File: src/rtl/rx_read_sched_pkg.sv
// rx_read_sched shared definitions.
// Notification layout, bundle widths and FSM encoding.
package rx_read_sched_pkg;

    localparam int NOTIF_W    = 88;
    localparam int READ_REQ_W = 32;

    localparam int SESSION_LSB = 0;
    localparam int SESSION_W   = 16;
    localparam int LEN_LSB     = 16;
    localparam int LEN_W       = 16;
    localparam int IP_LSB      = 32;
    localparam int PORT_LSB    = 64;
    localparam int CLOSED_BIT  = 80;

    typedef enum logic [1:0] {
        S_IDLE,
        S_DECIDE,
        S_WAIT_CREDIT,
        S_ISSUE
    } state_t;

    function automatic logic [LEN_W-1:0] notif_len(
        input logic [NOTIF_W-1:0] n
    );
        return n[LEN_LSB +: LEN_W];
    endfunction

    function automatic logic [SESSION_W-1:0] notif_session(
        input logic [NOTIF_W-1:0] n
    );
        return n[SESSION_LSB +: SESSION_W];
    endfunction

    function automatic logic notif_closed(
        input logic [NOTIF_W-1:0] n
    );
        return n[CLOSED_BIT];
    endfunction

    function automatic logic [READ_REQ_W-1:0] read_req(
        input logic [NOTIF_W-1:0] n
    );
        return {notif_len(n), notif_session(n)};
    endfunction

endpackage

File: src/rtl/rx_read_sched_sat_counter.sv
// rx_read_sched saturating event counter.
// Increments on each pulse and sticks at all-ones.
module sat_counter #(
    parameter int W = 32
) (
    input  logic         clk,
    input  logic         rst_n,
    input  logic         inc,
    output logic [W-1:0] count
);

    // Count events, holding at the maximum value.
    always_ff @(posedge clk or negedge rst_n) begin
        if (!rst_n) begin
            count <= '0;
        end else if (inc && (count != {W{1'b1}})) begin
            count <= count + 1'b1;
        end
    end

endmodule

File: src/rtl/rx_read_sched.sv
// rx_read_sched: credit-based TCP receive read scheduler.
// Filters notifications and issues read + meta while credit remains.
module rx_read_sched
    import rx_read_sched_pkg::*;
#(
    parameter int MAX_INFLIGHT = 16,
    parameter int PKT_BYTES    = 64,
    parameter int CNT_W        = $clog2(MAX_INFLIGHT + 1)
) (
    input  logic                  clk,
    input  logic                  rst_n,
    input  logic                  cfg_enable,
    input  logic [NOTIF_W-1:0]    s_axis_notifications_TDATA,
    input  logic                  s_axis_notifications_TVALID,
    output logic                  s_axis_notifications_TREADY,
    output logic [READ_REQ_W-1:0] m_axis_read_package_TDATA,
    output logic                  m_axis_read_package_TVALID,
    input  logic                  m_axis_read_package_TREADY,
    output logic [NOTIF_W-1:0]    m_axis_meta_TDATA,
    output logic                  m_axis_meta_TVALID,
    input  logic                  m_axis_meta_TREADY,
    input  logic                  pkt_done,
    output logic [CNT_W-1:0]      inflight,
    output logic [31:0]           drop_cnt,
    output logic [31:0]           close_cnt,
    output logic                  err_underflow
);

    state_t                  state_q;
    state_t                  state_d;
    logic [NOTIF_W-1:0]      notif_q;
    logic [READ_REQ_W-1:0]   rd_data_q;
    logic                    rd_valid_q;
    logic                    rd_done_q;
    logic [NOTIF_W-1:0]      meta_data_q;
    logic                    meta_valid_q;
    logic                    meta_done_q;
    logic [CNT_W-1:0]        inflight_q;
    logic                    err_q;

    logic credit_ok;
    logic notif_hs;
    logic rd_hs;
    logic meta_hs;
    logic rd_fin;
    logic meta_fin;
    logic capture;
    logic load;
    logic issue_done;
    logic close_inc;
    logic drop_inc;

    assign credit_ok = inflight_q < CNT_W'(MAX_INFLIGHT);
    assign s_axis_notifications_TREADY = (state_q == S_IDLE) & cfg_enable;
    assign notif_hs = s_axis_notifications_TVALID & s_axis_notifications_TREADY;
    assign rd_hs    = rd_valid_q & m_axis_read_package_TREADY;
    assign meta_hs  = meta_valid_q & m_axis_meta_TREADY;
    assign rd_fin   = rd_done_q | rd_hs;
    assign meta_fin = meta_done_q | meta_hs;

    // FSM state register.
    always_ff @(posedge clk or negedge rst_n) begin
        if (!rst_n) begin
            state_q <= S_IDLE;
        end else begin
            state_q <= state_d;
        end
    end

    // Next-state and per-cycle control strobes.
    always_comb begin
        state_d    = state_q;
        capture    = 1'b0;
        load       = 1'b0;
        issue_done = 1'b0;
        close_inc  = 1'b0;
        drop_inc   = 1'b0;
        unique case (state_q)
            S_IDLE: begin
                if (notif_hs) begin
                    capture = 1'b1;
                    state_d = S_DECIDE;
                end
            end
            S_DECIDE: begin
                if (notif_closed(notif_q) ||
                    (notif_len(notif_q) == '0)) begin
                    close_inc = 1'b1;
                    state_d   = S_IDLE;
                end else if (notif_len(notif_q) !=
                             LEN_W'(PKT_BYTES)) begin
                    drop_inc = 1'b1;
                    state_d  = S_IDLE;
                end else if (credit_ok) begin
                    load    = 1'b1;
                    state_d = S_ISSUE;
                end else begin
                    state_d = S_WAIT_CREDIT;
                end
            end
            S_WAIT_CREDIT: begin
                if (credit_ok) begin
                    load    = 1'b1;
                    state_d = S_ISSUE;
                end
            end
            S_ISSUE: begin
                if (rd_fin && meta_fin) begin
                    issue_done = 1'b1;
                    state_d    = S_IDLE;
                end
            end
            default: state_d = S_IDLE;
        endcase
    end

    // Notification capture and the two output channels.
    always_ff @(posedge clk or negedge rst_n) begin
        if (!rst_n) begin
            notif_q      <= '0;
            rd_data_q    <= '0;
            rd_valid_q   <= 1'b0;
            rd_done_q    <= 1'b0;
            meta_data_q  <= '0;
            meta_valid_q <= 1'b0;
            meta_done_q  <= 1'b0;
        end else begin
            if (capture) begin
                notif_q <= s_axis_notifications_TDATA;
            end
            if (load) begin
                rd_data_q    <= read_req(notif_q);
                meta_data_q  <= notif_q;
                rd_valid_q   <= 1'b1;
                meta_valid_q <= 1'b1;
                rd_done_q    <= 1'b0;
                meta_done_q  <= 1'b0;
            end else begin
                if (rd_hs) begin
                    rd_valid_q <= 1'b0;
                    rd_done_q  <= 1'b1;
                end
                if (meta_hs) begin
                    meta_valid_q <= 1'b0;
                    meta_done_q  <= 1'b1;
                end
                if (issue_done) begin
                    rd_done_q   <= 1'b0;
                    meta_done_q <= 1'b0;
                end
            end
        end
    end

    // Outstanding-request credit count and underflow flag.
    always_ff @(posedge clk or negedge rst_n) begin
        if (!rst_n) begin
            inflight_q <= '0;
            err_q      <= 1'b0;
        end else begin
            unique case ({issue_done, pkt_done})
                2'b10: inflight_q <= inflight_q + 1'b1;
                2'b01: begin
                    if (inflight_q == '0) begin
                        err_q <= 1'b1;
                    end else begin
                        inflight_q <= inflight_q - 1'b1;
                    end
                end
                default: inflight_q <= inflight_q;
            endcase
        end
    end

    sat_counter #(.W(32)) u_drop_cnt (
        .clk   (clk),
        .rst_n (rst_n),
        .inc   (drop_inc),
        .count (drop_cnt)
    );

    sat_counter #(.W(32)) u_close_cnt (
        .clk   (clk),
        .rst_n (rst_n),
        .inc   (close_inc),
        .count (close_cnt)
    );

    assign m_axis_read_package_TDATA  = rd_data_q;
    assign m_axis_read_package_TVALID = rd_valid_q;
    assign m_axis_meta_TDATA          = meta_data_q;
    assign m_axis_meta_TVALID         = meta_valid_q;
    assign inflight                   = inflight_q;
    assign err_underflow              = err_q;

endmodule

File: config.mk
export PLATFORM = asap7
export DESIGN_NAME = rx_read_sched
export DESIGN_NICKNAME = d
export VERILOG_FILES = /design/src/rtl/rx_read_sched_pkg.sv /design/src/rtl/rx_read_sched_sat_counter.sv /design/src/rtl/rx_read_sched.sv
export SDC_FILE = /design/constraint.sdc
export NUM_CORES = 1
export LEC_CHECK = 0
export BUFFER_PORTS_ARGS = -buffer_cell BUFx2_ASAP7_75t_R
export CORE_ASPECT_RATIO = 0.5
export CORE_UTILIZATION = 56
export CORNER = TC
export DETAILED_ROUTE_END_ITERATION = 16
export GPL_TIMING_DRIVEN = 1
export HOLD_SLACK_MARGIN = 10.0
export PLACE_DENSITY = 0.89
export SLEW_MARGIN = 20
export SYNTH_ARGS = -nofsm -noshare
export SYNTH_HDL_FRONTEND = slang
export SYNTH_HIERARCHICAL = 1
export SYNTH_MINIMUM_KEEP_SIZE = 0
export SYNTH_SLANG_ARGS = --single-unit
File: constraint.sdc
# times in ps, capacitances in fF
create_clock -name clk -period 490 [get_ports clk]
set_input_delay 0 -clock clk [delete_from_list [all_inputs] [get_ports clk]]
set_output_delay 0 -clock clk [all_outputs]
set_load 2 [all_outputs]
==> results of run 1 <==
-- layer usage --
metal	GRT usage, %	vias to the layer above	wire length, um
M7	0	-	0
M6	0	2	0
M5	5.47	2	398
M4	2.61	389	524
M3	32.6	1547	2780
M2	27.1	8310	1340
M1	-	5415	-
-- where the power goes --
| group | switching, mW | internal (mW) |
|---|---|---|
| registers | 0.0577 | 0.491 |
| logic | 0.191 | 0.184 |
| clock network | 0.214 | 0.225 |
-- timing repair --
action / CTS / global route
setup buffers: 0 / 0
hold buffers: 343 / 123
hold endpoints to repair: 199 / 59
-- final timing paths --
path / startpoint / endpoint / slack, ps / cells after the start
min: s_axis_notifications_TDATA[86] / notif_q[86] / 7 / 6
min reg2reg: m_axis_meta_TDATA[67] / m_axis_meta_TDATA[67] / 57 / 1
min in group asynchronous: rst_n / notif_q[86] / 7 / 6
max in group asynchronous: rst_n / m_axis_read_package_TDATA[28] / 400 / 6
max reg2reg: notif_q[23] / u_drop_cnt/count[26] / 73 / 9
max: notif_q[23] / u_drop_cnt/count[26] / 73 / 9
-- flip-flops by register name, summed over array words and instances, names as in the netlist --
signal	cells
meta_done_q	1
state_q	2
inflight	5
m_axis_meta_TDATA	57
m_axis_read_package_TDATA	31
rd_done_q	1
u_close_cnt/count	32
err_underflow	1
u_drop_cnt/count	32
m_axis_read_package_TVALID	1
notif_q	88
m_axis_meta_TVALID	1
-- per-stage QoR --
stage | instances | utilization, %
6_report | 2170 | 78.3
3_5_place_dp | 1681 | 65.6
2_1_floorplan | 1392 | -
4_1_cts | 2047 | 75.4
3_3_place_gp | 1681 | 65.6
5_1_grt | 2170 | 78.3
-- layout make-up --
class	instances	area share [%]
clock buffers	20	2.14
clock inverters	3	0.0897
inverters	170	3.05
multi-input cells	617	26.7
flip-flops and latches	252	39.2
well taps	92	1.10
tie cells	252	4.52
repair buffers	764	23.2
-- logic make-up after synthesis --
| group | synth area share (%) |
|---|---|
| flops | 54.2 |
| buf+inv | 8.85 |
| fa+ha+maj | 0.231 |
| simple gates | 14.2 |
| xor+xnor | 3.02 |
| other cells | 0.0744 |
| compound gates | 19.5 |
-- worst reg2reg max path: cells and delay by family (launching register included) --
| family | cells | stage delay [ps] |
|---|---|---|
| simple gates | 7 | 281 |
| compound gates | 1 | 15 |
| flops | 1 | 74 |
| buf+inv | 1 | 24 |
-- placed cells by master, fill, tap and decap left out, drive strengths merged --
cell type	netlist	layout
NAND2	4	4
TIEHI	3	252
AO21	101	101
OA211	87	87
BUF	101	784
OA21	16	16
FA	2	2
OA22	2	2
AOI22	4	4
DFFASRHQN	252	252
NOR2	111	111
AND4	10	10
NOR3	4	4
OR2	10	10
OR5	22	22
OAI21	7	7
INV	170	173
OR4	49	49
AND5	6	6
OR3	30	30
AOI21	102	102
XNOR2	33	33
AND2	9	9
AND3	7	7
AO32	1	1
==> results by group, run 1 <==
Placed design
  – Placed Area: 204 sq um
  – Pre-CTS setup slack: 83.4 ps
  – RePlAce Congestion: 0.595
  – Detailed placement HPWL: 2800 um
  – Port Buffers: 287

Cells and area
  – Share of layout cells above drive strength 1: 45.4%
  – Area delta synth->final: 38.2%
  – Multi-input logic area: 65.1 sq um
  – Layout fillers: 1206
  – Area taken by flip-flops and latches: 95.5 sq um
  – N_diodes: 0
  – Final nets: 2168
  – Cell area after layout: 244 sq um

Global routing
  – Vias in the first global route: 14140
  – Tot GR Track Use: 14.0%
  – Grt ovf: 0
  – First-pass GRT wire length: 7200 um
  – Largest net degree at the start of global routing: 101

Timing
  – Worst rel slew slack: 33.4%
  – FMAX: 2.40 GHz
  – Setup_tns: 0 ps
  – Setup repair after global routing missed its margin: false
  – Fin. Hold Viols: 0
  – Actual slew at the worst max-slew pin: 213 ps
  – Final setup fails: 0
  – Setup ws final: 73.4 ps
  – Pins Over Slew Limit: 0
  – Tcrit/Tclk final: 85.0%
  – Hold WS: 7.00 ps
  – Clk_skew: 7.72 ps
  – Period minus WS final: 417 ps

Setup path
  – Critical Path RT: 550 ps
  – Crit-path cells: AND4x1 -> AND5x1 -> NAND2x1 -> AND4x1 -> INVx1 -> OR3x1 -> OR4x1 -> OR4x1 -> AOI21x1
  – CP Class: reg2reg
  – Cell family with most CP delay: simple AND/OR/NAND/NOR gates
  – Critical path fanouts, max: 10
  – Crit-path slowest cell: DFFASRHQNx1
  – Crit. End Element: flop
  – CP bufs+invs: 1
  – CP peak stage delay: 74 ps
  – Startpoint Class: flop
  – CP arrival: 476 ps

Yosys
  – Synth area leaders: DFFASRHQNx1 54%, AOI21x1 6.7%, OA211x2 5.8%
  – Top FF cell, synth: DFFASRHQNx1
  – Commonest cells post-synth: 252 x DFFASRHQNx1, 170 x INVx1, 111 x NOR2x1
  – Leading area contributor after synthesis: DFFASRHQNx1
  – Syn. warnings: 34
  – Avg Inst Size Synth: 0.154 sq um
  – Synth Register Bits: 252
  – Top-count cell post-synth: DFFASRHQNx1
  – Synth unique cells: 29
  – Async SR Flop Fraction: 100%
  – Share of the synthesized area in the top cell type: 54.2%
  – Register area share after synthesis: 54.2%
  – Cells after synthesis: 1143
  – Post-Syn Area: 176 sq um

Power and ir drop
  – Lkg Pwr: 191 nW
  – Max VDD drop: 0.00303 V
  – PD cells: 5590 nW/um^2
  – Post-route total power: 1.36 mW

CTS
  – CTS Buf Count: 14
  – CTS tree: built
  – Worst-Skew Late Latency: 83 ps
  – Root Driver: BUFx8
  – Max Buffers Root-to-Sink: 3
  – Clock Sinks: 252
  – Clk slew on worst S/H paths: 24 ps
  – H-tree lvl count: 1

Route
  – DRC violation count after routing: 0
  – Via count: 15665
  – Wire per inst: 2.33 um
  – Detailed Route WL: 5050 um
  – Post-route ant nets: 0
  – DR vias/cell: 7.22
  – Detailed Routing Iterations Pass 1: 4
  – 1st-iter DRT viols: 515

Die
  – Die footprint: 394 sq um
  – Chip Height: 14.5 um
  – Site row count: 46
  – Io pins: 288
  – Initial Util: 56.7%
  – Die width: 27.1 um
  – Core area: 311 sq um

Flow run
  – Max-Cap Viols: 0

Run status
  – Status: complete, no violations

Min path
  – Hold Crit Class: in2reg
Power figures use the tool's default switching activity.
==> run 2: changes to the inputs <==
--- a/config.mk
+++ b/config.mk
@@ -7,12 +7,13 @@
 export LEC_CHECK = 0
 export BUFFER_PORTS_ARGS = -buffer_cell BUFx2_ASAP7_75t_R
 export CORE_ASPECT_RATIO = 0.5
-export CORE_UTILIZATION = 56
+export CORE_UTILIZATION = 57
 export CORNER = TC
+export CTS_BUF_LIST = BUFx4_ASAP7_75t_R BUFx8_ASAP7_75t_R
 export DETAILED_ROUTE_END_ITERATION = 16
 export GPL_TIMING_DRIVEN = 1
 export HOLD_SLACK_MARGIN = 10.0
-export PLACE_DENSITY = 0.89
+export PLACE_DENSITY = 0.9
 export SLEW_MARGIN = 20
 export SYNTH_ARGS = -nofsm -noshare
 export SYNTH_HDL_FRONTEND = slang
==> constraint.sdc (replaced) <==
# times in ps, capacitances in fF
create_clock -name clk -period 410 [get_ports clk]
set_input_delay 0 -clock clk [delete_from_list [all_inputs] [get_ports clk]]
set_output_delay 0 -clock clk [all_outputs]
set_load 2 [all_outputs]
==> results by group, run 2 (synthesis gave the netlist of run 1 again) <==
Power and ir drop
  – Lkg Pwr: 196 nW
  – Post-route total power: 1.70 mW
  – Total internal power: 1.14 mW
  – Comb pwr share: 27.1%
  – Sequential fraction of design power: 38.5%
  – Max VDD drop: 0.00276 V
  – Switching Fraction: 33.4%
  – Clock share of power: 34.4%
  – Switch Pwr: 569 uW
  – PD cells: 6890 nW/um^2

Setup path
  – Crit-path cells: OA21x2 -> OR4x1 -> AND2x2 -> FAx1 -> INVx1 -> FAx1 -> NOR2x1 -> AO32x1 -> XNOR2x2
  – Crit. End Element: flop
  – CP arrival: 473 ps
  – Reg2reg setup slack: 2 ps
  – CP Class: reg2reg
  – Cell family with most CP delay: simple AND/OR/NAND/NOR gates
  – CP peak stage delay: 79 ps
  – Startpoint Class: flop
  – Crit-path slowest cell: DFFASRHQNx1
  – Critical path fanouts, max: 4
  – CP bufs+invs: 1
  – Critical Path RT: 475 ps
  – CP most frequent cell: FAx1

CTS
  – H-tree lvl count: 1
  – CTS tree: built
  – CTS Buf Count: 27
  – Clk slew on worst S/H paths: 17 ps
  – Clock Sinks: 252
  – Root Driver: BUFx8
  – Worst-Skew Late Latency: 86 ps
  – Max Buffers Root-to-Sink: 3

Route
  – Post-route ant nets: 0
  – Detailed Route WL: 5350 um
  – Via count: 16196
  – Detailed Routing Iterations Pass 1: 4
  – Wire per inst: 2.42 um
  – DRC violation count after routing: 0
  – 1st-iter DRT viols: 585
  – DR vias/cell: 7.33

Timing
  – Fin. Hold Viols: 0
  – FMAX: 2.45 GHz
  – Worst rel slew slack: 30.3%
  – Period minus WS final: 408 ps
  – Clk_skew: 7.32 ps
  – Pins Over Slew Limit: 0
  – Final setup fails: 0
  – Actual slew at the worst max-slew pin: 223 ps
  – Tcrit/Tclk final: 99.6%
  – Setup ws final: 1.81 ps

Flow run
  – Max-Cap Viols: 0

Die
  – Die footprint: 388 sq um
  – Core area: 302 sq um
  – Die width: 26.9 um
  – Initial Util: 58.4%
  – Site row count: 45
  – Chip Height: 14.4 um
  – Io pins: 288

Global routing
  – Largest net degree at the start of global routing: 105
  – Tot GR Track Use: 14.5%
  – Grt ovf: 0
  – First-pass GRT wire length: 7410 um
  – Vias in the first global route: 14352

Cells and area
  – Max reg flops: 88
  – Most frequent cells in the layout: 752 x BUFx2, 252 x DFFASRHQNx1, 252 x TIEHIx1
  – Layout fillers: 1073
  – Final nets: 2196
  – N_diodes: 0
  – Commonest non-fill, non-tap cell in the layout: BUFx2
  – Area delta synth->final: 40.4%
  – Largest reg by FF count: notif_q
  – Share of layout cells above drive strength 1: 46.5%

Run status
  – Status: complete, no violations

Placed design
  – Pre-CTS setup slack: 11.9 ps
  – Detailed placement HPWL: 2850 um
  – RePlAce Congestion: 0.599
  – Port Buffers: 287

Min path
  – Hold Crit Class: in2async
## run 2: repair_timing
item,CTS,global route
hold buffers,350,116
resized for setup,0,2
hold endpoints to repair,351,55
setup buffers,0,1
setup endpoints to repair,0,2
## run 2: cell type report
| type | instances | area, sq um | area share, % |
|---|---|---|---|
| multi-input combinational | 617 | 65.2 | 26.3 |
| clock buffer | 44 | 6.90 | 2.79 |
| inverter | 170 | 7.45 | 3.01 |
| tap | 90 | 2.62 | 1.06 |
| tie | 252 | 11.0 | 4.45 |
| timing repair buffer | 779 | 58.5 | 23.6 |
| sequential | 252 | 95.5 | 38.6 |
| clock inverter | 5 | 0.321 | 0.130 |
## run 2: metal layers
| layer | track usage [%] | up-vias | routed length (um) |
|---|---|---|---|
| M1 | - | 5486 | - |
| M2 | 28.2 | 8482 | 1370 |
| M3 | 33.5 | 1834 | 2940 |
| M4 | 2.80 | 394 | 628 |
| M5 | 5.94 | 0 | 408 |
| M6 | 0 | 0 | 0 |
| M7 | 0 | - | 0 |
## run 2: worst paths after layout
check	startpoint	cells after the start	to
setup / recovery	m_axis_read_package_TVALID	9	inflight[3]
hold / removal	rst_n	5	m_axis_meta_TDATA[46]
setup reg to reg	m_axis_read_package_TVALID	9	inflight[3]
hold reg to reg	m_axis_meta_TDATA[46]	1	m_axis_meta_TDATA[46]
max in group asynchronous	rst_n	7	u_drop_cnt/count[19]
min in group clk	s_axis_notifications_TVALID	5	notif_q[31]
## run 2: worst register-to-register path: stages, from the launching register on
cell and delay, ps:
DFFASRHQNx1 79, OA21x2 36, OR4x1 53, AND2x2 38
FAx1 33, INVx1 26, FAx1 38, NOR2x1 19
AO32x1 35, XNOR2x2 31
## run 2: power by group through the flow
stage          Sequential [mW]  Clock [mW]  Combinational [mW]
2_1_floorplan            0.653           0               0.241
3_3_place_gp             0.659           0               0.325
3_5_place_dp             0.662           0               0.331
4_1_cts                  0.651       0.577               0.415
5_1_grt                  0.659       0.606               0.476
6_report                 0.657       0.586               0.462
## run 2: through the flow
step	setup TNS [ps]	instances	area [sq um]	utilization, %	hold slack, ps
3_3_place_gp	0	1692	206	68.2	6.79
4_1_cts	0	2091	238	79.0	-15.1
3_5_place_dp	0	1692	206	68.2	7.41
5_1_grt	-1.53	2209	248	82.0	15.9
2_1_floorplan	0	1392	187	-	-21.2
6_report	0	2209	248	82.0	13.9
==> run 3: changes to the inputs <==
--- a/config.mk
+++ b/config.mk
@@ -6,14 +6,18 @@
 export NUM_CORES = 1
 export LEC_CHECK = 0
 export BUFFER_PORTS_ARGS = -buffer_cell BUFx2_ASAP7_75t_R
+export CELL_PAD_IN_SITES_DETAIL_PLACEMENT = 0
+export CELL_PAD_IN_SITES_GLOBAL_PLACEMENT = 1
 export CORE_ASPECT_RATIO = 0.5
-export CORE_UTILIZATION = 57
+export CORE_UTILIZATION = 46
 export CORNER = TC
 export CTS_BUF_LIST = BUFx4_ASAP7_75t_R BUFx8_ASAP7_75t_R
 export DETAILED_ROUTE_END_ITERATION = 16
 export GPL_TIMING_DRIVEN = 1
 export HOLD_SLACK_MARGIN = 10.0
-export PLACE_DENSITY = 0.9
+export PLACE_DENSITY = 0.91
+export SKIP_CTS_REPAIR_TIMING = 1
+export SKIP_LAST_GASP = 1
 export SLEW_MARGIN = 20
 export SYNTH_ARGS = -nofsm -noshare
 export SYNTH_HDL_FRONTEND = slang
==> results by group, run 3 (synthesis gave the netlist of run 1 again) <==
Run status
  – Status: complete, but fails checks
  – Failing checks: negative hold slack

Timing
  – Clk_skew: 6.69 ps
  – Setup ws final: 8.89 ps
  – Actual slew at the worst max-slew pin: 244 ps
  – Final setup fails: 0
  – Fin. Hold Viols: 51
  – Pins Over Slew Limit: 0
  – Worst rel slew slack: 23.9%
  – Period minus WS final: 401 ps
  – FMAX: 2.49 GHz
  – Tcrit/Tclk final: 97.8%
  – Setup repair after global routing missed its margin: true
  – Hold WS: -13.0 ps

CTS
  – Clk slew on worst S/H paths: 16 ps
  – Worst-Skew Late Latency: 85 ps
  – CTS tree: built
  – Max Buffers Root-to-Sink: 3
  – CTS Buf Count: 29
  – Clock Sinks: 252
  – Root Driver: BUFx8
  – H-tree lvl count: 1

Setup path
  – Worst r2r src: notif_q[17]
  – CP arrival: 465 ps
  – CP Class: reg2reg
  – Reg2Reg Capture Point: u_close_cnt/count[25]
  – Critical Path RT: 474 ps
  – R2R cell count: 11
  – Critical path fanouts, max: 9
  – Startpoint Class: flop
  – Crit. End Element: flop
  – Reg2reg setup slack: 9 ps

Min path
  – Worst Hold End: notif_q[32]
  – Hold Crit Class: in2reg
  – HP Start: s_axis_notifications_TDATA[32]
  – Hold depth: 5

Route
  – Post-route ant nets: 0
  – DR vias/cell: 6.83
  – Wire per inst: 2.08 um
  – DRC violation count after routing: 0
  – 1st-iter DRT viols: 366
  – Detailed Routing Iterations Pass 1: 4
  – Via count: 14633
  – Detailed Route WL: 4470 um

Placed design
  – Detailed placement HPWL: 2940 um
  – Port Buffers: 287
  – RePlAce Congestion: 0.602
  – Placed Area: 207 sq um
  – Placed insts: 1733
  – Pre-CTS setup slack: 14.7 ps

Die
  – Initial Util: 47.3%
  – Die footprint: 470 sq um
  – Chip Height: 15.8 um
  – Io pins: 288
  – Core area: 373 sq um
  – Die width: 29.7 um
  – Site row count: 50

Power and ir drop
  – Switching Fraction: 32.3%
  – Post-route total power: 1.67 mW
  – Clock share of power: 35.3%
  – Max VDD drop: 0.00299 V
  – Comb pwr share: 25.5%
  – Total internal power: 1.13 mW
  – Sequential fraction of design power: 39.1%
  – Lkg Pwr: 188 nW
  – PD cells: 6920 nW/um^2
  – Switch Pwr: 538 uW

Cells and area
  – Post-layout util: 64.5%
  – Layout fillers: 1771
  – Multi-input logic area: 65.2 sq um
  – Cell area after layout: 241 sq um
  – Max reg flops: 88
  – Commonest non-fill, non-tap cell in the layout: BUFx2
  – Final nets: 2094
  – N_diodes: 0
  – Area taken by flip-flops and latches: 95.5 sq um
  – Largest reg by FF count: notif_q
  – Final non-filler cell total: 2143
  – Area delta synth->final: 36.5%
  – Most frequent cells in the layout: 644 x BUFx2, 252 x DFFASRHQNx1, 252 x TIEHIx1
  – Share of layout cells above drive strength 1: 43.7%

Global routing
  – Largest net degree at the start of global routing: 104
  – Tot GR Track Use: 10.2%
  – Grt ovf: 0
  – First-pass GRT wire length: 6310 um
  – Vias in the first global route: 12310

Flow run
  – Max-Cap Viols: 0
-- run 3: metrics by stage --
| stage | setup TNS, ps | hold WS [ps] |
|---|---|---|
| finish | 0 | -13.0 |
| global route | -2.43 | -17.7 |
| CTS | 0 | -76.3 |
| detailed placement | 0 | 16.1 |
| global placement | 0 | 15.7 |
| floorplan | 0 | -21.2 |
-- run 3: worst max-delay path, cell delays in order (launching register included) --
cell	delay (ps)
DFFASRHQNx1	61
AND4x1	33
AND5x1	44
NAND2x1	16
OAI21x1	14
AND3x1	33
INVx1	26
OR3x1	38
BUFx3	29
OR4x1	48
NOR2x1	13
OA21x2	22
-- run 3: how the worst max path moves through the flow --
stage / end / start / slack [ps] / cells after the start
4_1_cts: u_close_cnt/count[29] / notif_q[18] / 7 / 10
3_3_place_gp: u_close_cnt/count[29] / notif_q[23] / 17 / 10
3_5_place_dp: u_close_cnt/count[29] / notif_q[17] / 15 / 10
5_1_grt: u_close_cnt/count[25] / notif_q[23] / -2 / 11
6_report: u_close_cnt/count[25] / notif_q[17] / 9 / 11
2_1_floorplan: u_close_cnt/count[26] / notif_q[16] / 16 / 11
-- run 3: area by class of cell --
cell class,instances,area share [%]
clock buffer,43,2.88
clock inverter,8,0.230
inverter,170,3.09
multi-input combinational,617,27.1
sequential,252,39.7
tap,126,1.53
tie,252,4.58
timing repair buffer,675,20.9
-- run 3: per-layer routing --
| layer | up-vias | wire length (um) | global-route usage, % |
|---|---|---|---|
| M1 | 5282 | - | - |
| M4 | 325 | 378 | 2.18 |
| M5 | 0 | 308 | 3.47 |
| M6 | 0 | 0 | 0 |
| M7 | - | 0 | 0 |
| M3 | 1119 | 2440 | 23.3 |
| M2 | 7907 | 1340 | 20.5 |
-- run 3: power by group through the flow --
stage / sequential (mW) / clock (mW) / combinational, mW
floorplan: 0.653 / 0 / 0.241
detailed placement: 0.662 / 0 / 0.334
finish: 0.652 / 0.589 / 0.425
global route: 0.656 / 0.618 / 0.445
global placement: 0.659 / 0 / 0.330
CTS: 0.650 / 0.592 / 0.335
